### config.mk
export PLATFORM = asap7
export DESIGN_NAME = mux_rr_arbiter
export DESIGN_NICKNAME = d
export VERILOG_FILES = /design/src/rtl/mux_rr_arbiter.sv
export SDC_FILE = /design/constraint.sdc
export NUM_CORES = 1
export LEC_CHECK = 0
export ABC_CLOCK_PERIOD_IN_PS = 510
export BUFFER_PORTS_ARGS = -buffer_cell BUFx4_ASAP7_75t_R
export CAP_MARGIN = 5
export CORE_UTILIZATION = 30
export CORNER = WC
export DETAILED_ROUTE_END_ITERATION = 10
export GPL_ROUTABILITY_DRIVEN = 0
export HOLD_SLACK_MARGIN = 6.0
export SLEW_MARGIN = 20
export SYNTH_ARGS = -nofsm -noshare
export SYNTH_HDL_FRONTEND = slang
export SYNTH_SLANG_ARGS = --single-unit
### constraint.sdc
# times in ps, capacitances in fF
create_clock -name clk -period 510 [get_ports clk]
set_input_delay 25.5 -clock clk [delete_from_list [all_inputs] [get_ports clk]]
set_output_delay 25.5 -clock clk [all_outputs]
set_load 3 [all_outputs]
### src/rtl/mux_rr_arbiter.sv
// Round-robin arbiter sharing one 4:1 mux output among four requesters.
// A grant is held for a burst of up to max_burst beats under valid/ready.
module mux_rr_arbiter #(
  parameter int width     = 4,
  parameter int swidth    = 2,
  parameter int max_burst = 4
) (
  input  logic              clk,
  input  logic              rst,
  input  logic [3:0]        req,
  input  logic [width-1:0]  i0,
  input  logic [width-1:0]  i1,
  input  logic [width-1:0]  i2,
  input  logic [width-1:0]  i3,
  input  logic              o_ready,
  output logic [3:0]        gnt,
  output logic [swidth-1:0] sel,
  output logic [3:0]        ack,
  output logic [width-1:0]  o,
  output logic              o_valid
);

  typedef enum logic {IDLE, BUSY} state_t;

  state_t            state, state_n;
  logic [3:0]        gnt_n;
  logic [swidth-1:0] sel_n;
  logic [swidth-1:0] ptr, ptr_n;
  logic [3:0]        cnt, cnt_n;
  logic [swidth-1:0] pick, idx;
  logic [width-1:0]  mux;
  logic              found, busy, beat, last;

  assign busy    = (state == BUSY);
  assign o_valid = busy & req[sel];
  assign beat    = o_valid & o_ready;
  assign ack     = gnt & {4{beat}};
  assign last    = (cnt == 4'(max_burst - 1));
  assign o       = busy ? mux : '0;

  always_comb begin
    mux = '0;
    unique case (sel)
      2'd0: mux = i0;
      2'd1: mux = i1;
      2'd2: mux = i2;
      2'd3: mux = i3;
    endcase
  end

  // First active request scanning upward from ptr, wrapping mod 4.
  always_comb begin
    pick  = ptr;
    found = 1'b0;
    idx   = '0;
    for (int j = 0; j < 4; j++) begin
      idx = ptr + swidth'(j);
      if (!found && req[idx]) begin
        pick  = idx;
        found = 1'b1;
      end
    end
  end

  always_comb begin
    state_n = state;
    gnt_n   = gnt;
    sel_n   = sel;
    ptr_n   = ptr;
    cnt_n   = cnt;
    unique case (state)
      IDLE: begin
        if (found) begin
          state_n = BUSY;
          sel_n   = pick;
          gnt_n   = 4'b0001 << pick;
          cnt_n   = '0;
        end
      end
      BUSY: begin
        if (!req[sel] || (beat && last)) begin
          state_n = IDLE;
          gnt_n   = '0;
          ptr_n   = sel + swidth'(1);
          cnt_n   = '0;
        end else if (beat) begin
          cnt_n = cnt + 4'd1;
        end
      end
    endcase
  end

  always_ff @(posedge clk or posedge rst) begin
    if (rst) begin
      state <= IDLE;
      gnt   <= '0;
      sel   <= '0;
      ptr   <= '0;
      cnt   <= '0;
    end else begin
      state <= state_n;
      gnt   <= gnt_n;
      sel   <= sel_n;
      ptr   <= ptr_n;
      cnt   <= cnt_n;
    end
  end

  a_gnt_onehot0: assert property (
    @(posedge clk) disable iff (rst) $onehot0(gnt)
  );

endmodule

==> impl_metrics.tcl, run 1 <==
set metrics [dict create \
    setup_slack_ps 34.3 \
    drive_above_1_share_pct 49.7 \
    synth_most_common_cell "INVx1" \
    cp.required_ps 485 \
    io_buffers 37 \
    wl_m3_um 160 \
    die_y_um 9.18 \
    path_buf_inv 3 \
    netlist_area_sq_um 15.5 \
    cp_slowest_cell "DFFASRHQNx1" \
    grt_pass1_vias 1203 \
    maxCapViolCount 0 \
    cts_resized 0 \
    synth_warnings 1 \
    power_per_cell_area_mw_per_mm2 9300 \
    grt_pass1_wl_um 550 \
    yosys-top-cells-area "DFFASRHQNx1, AO21x1, AND2x2" \
    drt-initial-drc-count 22 \
    synthesis.instances 125 \
    vias 1192 \
    min_period_ps 476 \
    yosys.area.top_type "DFFASRHQNx1" \
    worstSkewPairLatency_ps 61 \
    wirelength_um 334 \
    dpl.hpwl_um 286 \
    place_ws_ps 62.1 \
    cts_made_buffers 3 \
    slew_viol_final 0 \
    top_layer_used "M5" \
    grt_max_degree 14 \
    rows 26 \
    synth_top_area_share_pct 31.8 \
    drtPass1Iterations 2 \
    fin_area_sq_um 21.3 \
    fin_crit_sh_pct 93.3 \
    tns_ps 0 \
    max-vdd-ir-drop_uv 1820 \
    start_kind "register" \
    ys_ff_latch 13 \
    synth_ff_type "DFFASRHQNx1" \
    cts_tree "built" \
    power.total_mw 0.198 \
    num_antenna_cells 0 \
    grt_overflow_total 0 \
    placed_area_sq_um 20.4 \
    worst_ep_arrival_time_ps 450 \
    status "completed" \
    worstSetupPathType "reg -> out" \
    wl_m4_um 38 \
    wl_m2_um 130 \
    relSlewSlack_pct 43.9 \
    synth_seq_area_share_pct 31.8 \
    avgSynthCellArea_sq_um 0.124 \
    path_clk_slew_ps 37 \
    stdcell_count 227 \
    setup_viol 0 \
    numClockSinks 13 \
    final_nets 199 \
    p_leak_nw 240 \
    drc 0 \
    hp-class "in -> async" \
    areaGrowthSynthToFinish_pct 37.5 \
    path_delay_family "simple AND/OR/NAND/NOR gates" \
    async_flop_share_pct 100 \
    wl_per_cell_um 1.47 \
    fp.dieW_um 9.18 \
    worst_slew_pin_slew_ps 180 \
    hold_viol 0 \
    synth.distinct_cells 30 \
    max_freq_ghz 2.10 \
    dieArea_sq_um 84.3 \
    vias_per_cell 5.25 \
    initial_core_util_pct 30.9 \
    finClkSkew_ps 5.57 \
    end_kind "output port" \
    ios 38 \
    synth.cells.most_frequent "INVx1, DFFASRHQNx1, AO21x1" \
    grtUsageTotal_pct 5.02 \
    worstPathMaxFanout 7 \
    ant_nets 0 \
    core_area_sq_um 50.0 \
    htreeDepth 1 \
    clock_path_buffers 2 \
    place_inst 218 \
    rsz0062_at_grt "no" \
    path_cells "BUFx6f, INVx8, OA211x2, OR3x2, OR2x2, NOR2x1, BUFx4" \
    cts_root_buf "BUFx2" \
    slowest_delay_ps 96 \
]
[path summary, 6_finish.rpt]
check | from | end | slack, ps | cells past startpoint
max in group asynchronous | rst | sel[1]$_DFFE_PP0P_ | 454 | 2
min | rst | cnt[0]$_DFFE_PP0P_ | 14 | 2
min reg2reg | cnt[0]$_DFFE_PP0P_ | cnt[0]$_DFFE_PP0P_ | 95 | 1
min in group clk | o_ready | cnt[0]$_DFFE_PP0P_ | 36 | 4
max reg2reg | busy$_DFF_PP0_ | cnt[3]$_DFFE_PP0P_ | 118 | 5
max | sel[0]$_DFFE_PP0P_ | ack[2] | 34 | 7
[registers in the layout, indices dropped and copies added, names as in the netlist]
| name | cells |
|---|---|
| busy | 1 |
| cnt | 4 |
| gnt | 4 |
| ptr | 2 |
| sel | 2 |
[logic make-up (layout without fill, tap and decap cells)]
family / after synthesis / after routing / synth area share, %
other: 1 / 13 / 0.282
and+or+nand+nor: 39 / 39 / 23.2
xor gates and xnor gates: 2 / 2 / 2.07
AOI/OAI and AO/OA: 40 / 40 / 29.8
DFF: 13 / 13 / 31.8
buffers and inverters: 30 / 68 / 12.9
[per-layer routing]
| layer | vias to the layer above | track usage (%) |
|---|---|---|
| M7 | - | 0 |
| M6 | 0 | 0 |
| M5 | 0 | 1.10 |
| M4 | 10 | 3.35 |
| M3 | 58 | 10.1 |
| M2 | 621 | 9.86 |
| M1 | 503 | - |
[per-stage QoR]
stage               utilization (%)  hold slack, ps
finish                         42.5            14.3
global route                   42.5            16.4
CTS                            42.5            13.4
detailed placement             40.8            92.8
global placement               40.8            90.8
floorplan                         -            39.2
[repair_timing]
item / 4_1_cts / 5_1_grt
endpoints found under the setup margin: 4 / 0
setup buffers: 5 / 0
hold buffers: 0 / 0
[power breakdown]
part / leakage, nW / switching (mW) / total [mW] / internal [mW]
Sequential: 28.8 / 0.00963 / 0.0446 / 0.0350
Combinational: 208 / 0.0630 / 0.140 / 0.0765
Clock: 3.77 / 0.00741 / 0.0136 / 0.00618
[placed cells by master, fill, tap and decap left out, types with 3 or more instances in the layout]
cell type	Yosys	layout
OA21x2	7	7
AND2x2	10	10
OR2x2	4	4
BUFx2	4	7
AOI21x1	3	3
NOR2x1	5	5
TIEHIx1	1	13
OR2x4	4	4
AND3x1	3	3
AO21x1	11	11
OR3x1	3	3
AO32x1	3	3
NAND2x1	7	7
AO22x1	3	3
OA211x2	6	6
BUFx6f	1	3
BUFx4	0	37
INVx1	19	19
DFFASRHQNx1	13	13
[final cells by class]
class	count	area (sq um)
fill	269	28.8
multi-input combinational	81	8.51
sequential	13	4.93
timing repair buffer	43	4.43
tap	52	1.52
inverter	21	1.04
tie	13	0.569
clock buffer	4	0.292
No activity file was read; power rests on OpenSTA's default activity.
==> run 2, diff against run 1 <==
Settings changed: CELL_PAD_IN_SITES_DETAIL_PLACEMENT set to 1, CELL_PAD_IN_SITES_GLOBAL_PLACEMENT set to 1, PLACE_DENSITY_LB_ADDON set to 0.1.
==> impl_metrics.tcl, run 2 (synthesis results as in run 1) <==
set metrics [dict create \
    initial_core_util_pct 30.9 \
    rsz0062_at_grt "no" \
    reg2regPathDepth 5 \
    power_per_cell_area_mw_per_mm2 9270 \
    setup_viol 0 \
    areaGrowthSynthToFinish_pct 35.7 \
    ant_nets 0 \
    fin_crit_sh_pct 93.7 \
    wl_m3_um 172 \
    grt_pass1_vias 1254 \
    grtUsageTotal_pct 5.36 \
    wl_per_cell_um 1.58 \
    status "completed" \
    top_regs "cnt (4), gnt (4)" \
    vias_per_cell 5.43 \
    relSlewSlack_pct 44.1 \
    hp-class "in -> async" \
    max-vdd-ir-drop_uv 1700 \
    htreeDepth 1 \
    dpl.hpwl_um 298 \
    clock_path_buffers 2 \
    start_kind "register" \
    grt_pass1_wl_um 583 \
    die_y_um 9.18 \
    drt-initial-drc-count 16 \
    wl_m2_um 137 \
    p_leak_nw 234 \
    dieArea_sq_um 84.3 \
    path_clk_slew_ps 38 \
    cts_tree "built" \
    worst_ep_arrival_time_ps 452 \
    maxCapViolCount 0 \
    tns_ps 0 \
    drive_above_1_share_pct 49.1 \
    io_buffers 37 \
    placed_area_sq_um 20.5 \
    grt_max_degree 14 \
    cts_root_buf "BUFx2" \
    wl_m4_um 29 \
    slew_viol_final 0 \
    numClockSinks 13 \
    final_nets 197 \
    wirelength_um 356 \
    cts_made_buffers 3 \
    finClkSkew_ps 4.28 \
    place_inst 219 \
    end_kind "output port" \
    stdcell_count 225 \
    drtPass1Iterations 2 \
    grt_overflow_total 0 \
    worstSkewPairLatency_ps 61 \
    layout_common_cells "BUFx4, INVx1, DFFASRHQNx1, TIEHIx1, AO21x1" \
    drc 0 \
    top_layer_used "M5" \
    final_common_cell "BUFx4" \
    worstSetupPathType "reg -> out" \
    regToRegSetupSlack_ps 108 \
    num_antenna_cells 0 \
    worstPathMaxFanout 5 \
    fp.dieW_um 9.18 \
    fin_area_sq_um 21.0 \
    min_period_ps 478 \
    rows 26 \
    vias 1221 \
    cp.required_ps 485 \
    hold_viol 0 \
    core_area_sq_um 50.0 \
    max_freq_ghz 2.09 \
    ios 38 \
    worst_slew_pin_slew_ps 179 \
]
## run 2: metal layers
metal | GRT usage, % | vias to the layer above
M6 | 0 | 0
M4 | 2.01 | 13
M1 | - | 499
M3 | 10.9 | 58
M2 | 10.6 | 651
M7 | 0 | -
M5 | 2.60 | 0
## run 2: worst paths after layout
check,start,end
max in group asynchronous,rst,gnt[1]$_DFFE_PP0P_
hold reg to reg,gnt[1]$_DFFE_PP0P_,gnt[1]$_DFFE_PP0P_
setup / recovery,sel[1]$_DFFE_PP0P_,ack[0]
setup reg to reg,busy$_DFF_PP0_,cnt[3]$_DFFE_PP0P_
min in group clk,o_ready,cnt[0]$_DFFE_PP0P_
hold / removal,rst,cnt[1]$_DFFE_PP0P_
## run 2: where the power goes
| part | internal (mW) | leakage (nW) | switching (mW) |
|---|---|---|---|
| sequential | 0.0350 | 28.8 | 0.00955 |
| clock | 0.00619 | 3.77 | 0.00768 |
| combinational | 0.0730 | 202 | 0.0631 |
| total | 0.114 | 234 | 0.0803 |
## run 2: metrics by stage
step | hold WS (ps) | total power [mW] | worst slack [ps] | util (%)
6_report | 14.5 | 0.195 | 32.0 | 42.0
5_1_grt | 16.3 | 0.204 | 17.5 | 42.0
3_3_place_gp | 92.7 | 0.179 | 83.1 | 40.9
2_1_floorplan | 39.2 | 0.156 | 110 | -
3_5_place_dp | 93.0 | 0.180 | 78.3 | 40.9
4_1_cts | 13.8 | 0.194 | 1.48 | 41.5
## run 2: final cells by class
type / instances / area [sq um]
Sequential cell: 13 / 4.93
Inverter: 21 / 1.04
Tap cell: 52 / 1.52
Timing Repair Buffer: 41 / 4.16
Fill cell: 342 / 29.0
Clock buffer: 4 / 0.292
Multi-Input combinational cell: 81 / 8.51
Tie cell: 13 / 0.569
## run 2: critical path, cell delays in order (launching register included)
cell and delay (ps):
DFFASRHQNx1 95, BUFx3 38, NAND2x1 14, OA211x2 62, OR3x2 67, OR2x2 55, NOR2x1 19, BUFx4 41
## run 2: timing repair
item / CTS / global route
resized for setup: 0 / 0
hold buffers: 0 / 0
endpoints found under the setup margin: 0 / 8
setup buffers: 0 / 2
==> run 3, diff against run 2 <==
Settings changed: CORE_UTILIZATION 30 to 39.
==> impl_metrics.tcl, run 3 (synthesis results as in run 1) <==
set metrics [dict create \
    max_freq_ghz 2.08 \
    cp_slowest_cell "DFFASRHQNx1" \
    setup_viol 0 \
    fillCellCount 298 \
    final_nets 199 \
    start_kind "register" \
    power.total_mw 0.197 \
    finClkSkew_ps 5.62 \
    final_util_pct 54.0 \
    slowest_delay_ps 93 \
    numClockSinks 13 \
    fp.dieW_um 8.30 \
    layout_common_cells "BUFx4, INVx1, DFFASRHQNx1, TIEHIx1, AO21x1" \
    wirelength_um 345 \
    end_kind "output port" \
    rsz0062_at_grt "no" \
    grt_pass1_wl_um 571 \
    grtUsageTotal_pct 6.76 \
    tns_ps 0 \
    grt_pass1_vias 1278 \
    fin_crit_sh_pct 94.1 \
    io_buffers 37 \
    regToRegSetupSlack_ps 106 \
    status "completed" \
    max-vdd-ir-drop_uv 2470 \
    cts_tree "built" \
    htreeDepth 1 \
    ant_nets 0 \
    grt_overflow_total 0 \
    r2r-end "cnt[3]$_DFFE_PP0P_" \
    crit_end "ack[2]" \
    maxCapViolCount 0 \
    final_common_cell "BUFx4" \
    worstPathMaxFanout 10 \
    core_area_sq_um 38.9 \
    hold_viol 0 \
    drtPass1Iterations 2 \
    power_per_cell_area_mw_per_mm2 9410 \
    fin_area_sq_um 21.0 \
    initial_core_util_pct 39.8 \
    r2r-start "busy$_DFF_PP0_" \
    areaGrowthSynthToFinish_pct 35.6 \
    worst_slew_pin_slew_ps 174 \
    multi_input_comb_area_sq_um 8.51 \
    relSlewSlack_pct 45.7 \
    regArea_sq_um 4.93 \
    reg2regPathDepth 5 \
    grt_max_degree 14 \
    dpl.hpwl_um 285 \
    slew_viol_final 0 \
    die_y_um 8.30 \
    path_clk_slew_ps 40 \
    worstSetupPathType "reg -> out" \
    vias_per_cell 5.55 \
    cts_made_buffers 3 \
    dieArea_sq_um 68.9 \
    vias 1227 \
    cp.required_ps 485 \
    crit_start "sel[1]$_DFFE_PP0P_" \
    drt-initial-drc-count 4 \
    rows 23 \
    top_regs "cnt (4), gnt (4)" \
    clock_path_buffers 2 \
    path_cells "BUFx6f, NAND2x1, OA211x2, OR3x2, OR2x2, NOR2x1, BUFx4" \
    worstSkewPairLatency_ps 63 \
    ios 38 \
    drc 0 \
    num_antenna_cells 0 \
    p_leak_nw 237 \
    min_period_ps 480 \
    cts_hold_buf 0 \
    drive_above_1_share_pct 49.7 \
    wl_per_cell_um 1.56 \
    cts_root_buf "BUFx2" \
    hp-class "in -> async" \
    worst_ep_arrival_time_ps 454 \
    placed_area_sq_um 20.2 \
]
-- run 3: worst min path at each step --
stage                                  start                 end  slack, ps  depth (start not counted)
final                                    rst  gnt[3]$_DFFE_PP0P_         10                          2
after global routing                     rst  gnt[3]$_DFFE_PP0P_         14                          2
after CTS                                rst  gnt[3]$_DFFE_PP0P_         13                          2
after detailed placement                 rst  gnt[2]$_DFFE_PP0P_         92                          2
after global placement    gnt[3]$_DFFE_PP0P_  gnt[3]$_DFFE_PP0P_         91                          1
after floorplan                          rst      busy$_DFF_PP0_         39                          1
-- run 3: critical path, delay by kind of cell, from the launching register on --
kind | cells | cell delay (ps)
compound gates | 1 | 64
buf+inv | 2 | 77
flops | 1 | 93
simple gates | 4 | 155
-- run 3: through the flow --
stage,hold WS [ps],instances,setup WS [ps]
floorplan,39.2,137,110
global placement,91.2,212,70.0
detailed placement,91.8,212,65.6
CTS,13.0,221,33.8
global route,14.1,221,16.0
finish,10.2,221,30.1
-- run 3: cell type report --
| type | instances | share of cell area (%) |
|---|---|---|
| well taps | 46 | 6.39 |
| inverters | 21 | 4.93 |
| repair buffers | 43 | 20.6 |
| flip-flops and latches | 13 | 23.5 |
| multi-input cells | 81 | 40.6 |
| tie cells | 13 | 2.71 |
| clock buffers | 4 | 1.39 |
-- run 3: routing by layer --
layer	part of all wire [%]	up-vias	global-route usage (%)	wire [um]
M1	-	503	-	-
M2	35	648	11.9	120
M3	51	59	14.7	175
M4	8.1	17	2.99	28
M5	5.8	0	3.40	20
M6	0	0	0	0
M7	0	-	0	0
-- run 3: what timing repair did --
action / in CTS / in global routing
setup buffers: 5 / 0
endpoints found under the hold margin: 0 / 0
endpoints found under the setup margin: 4 / 0
resized for setup: 0 / 0
-- run 3: where the power goes --
part           switching [mW]  internal [mW]  leakage [nW]  total [mW]
Sequential            0.00921         0.0350          28.8      0.0442
Clock                 0.00797        0.00619          3.77      0.0142
Combinational          0.0641         0.0748           205       0.139
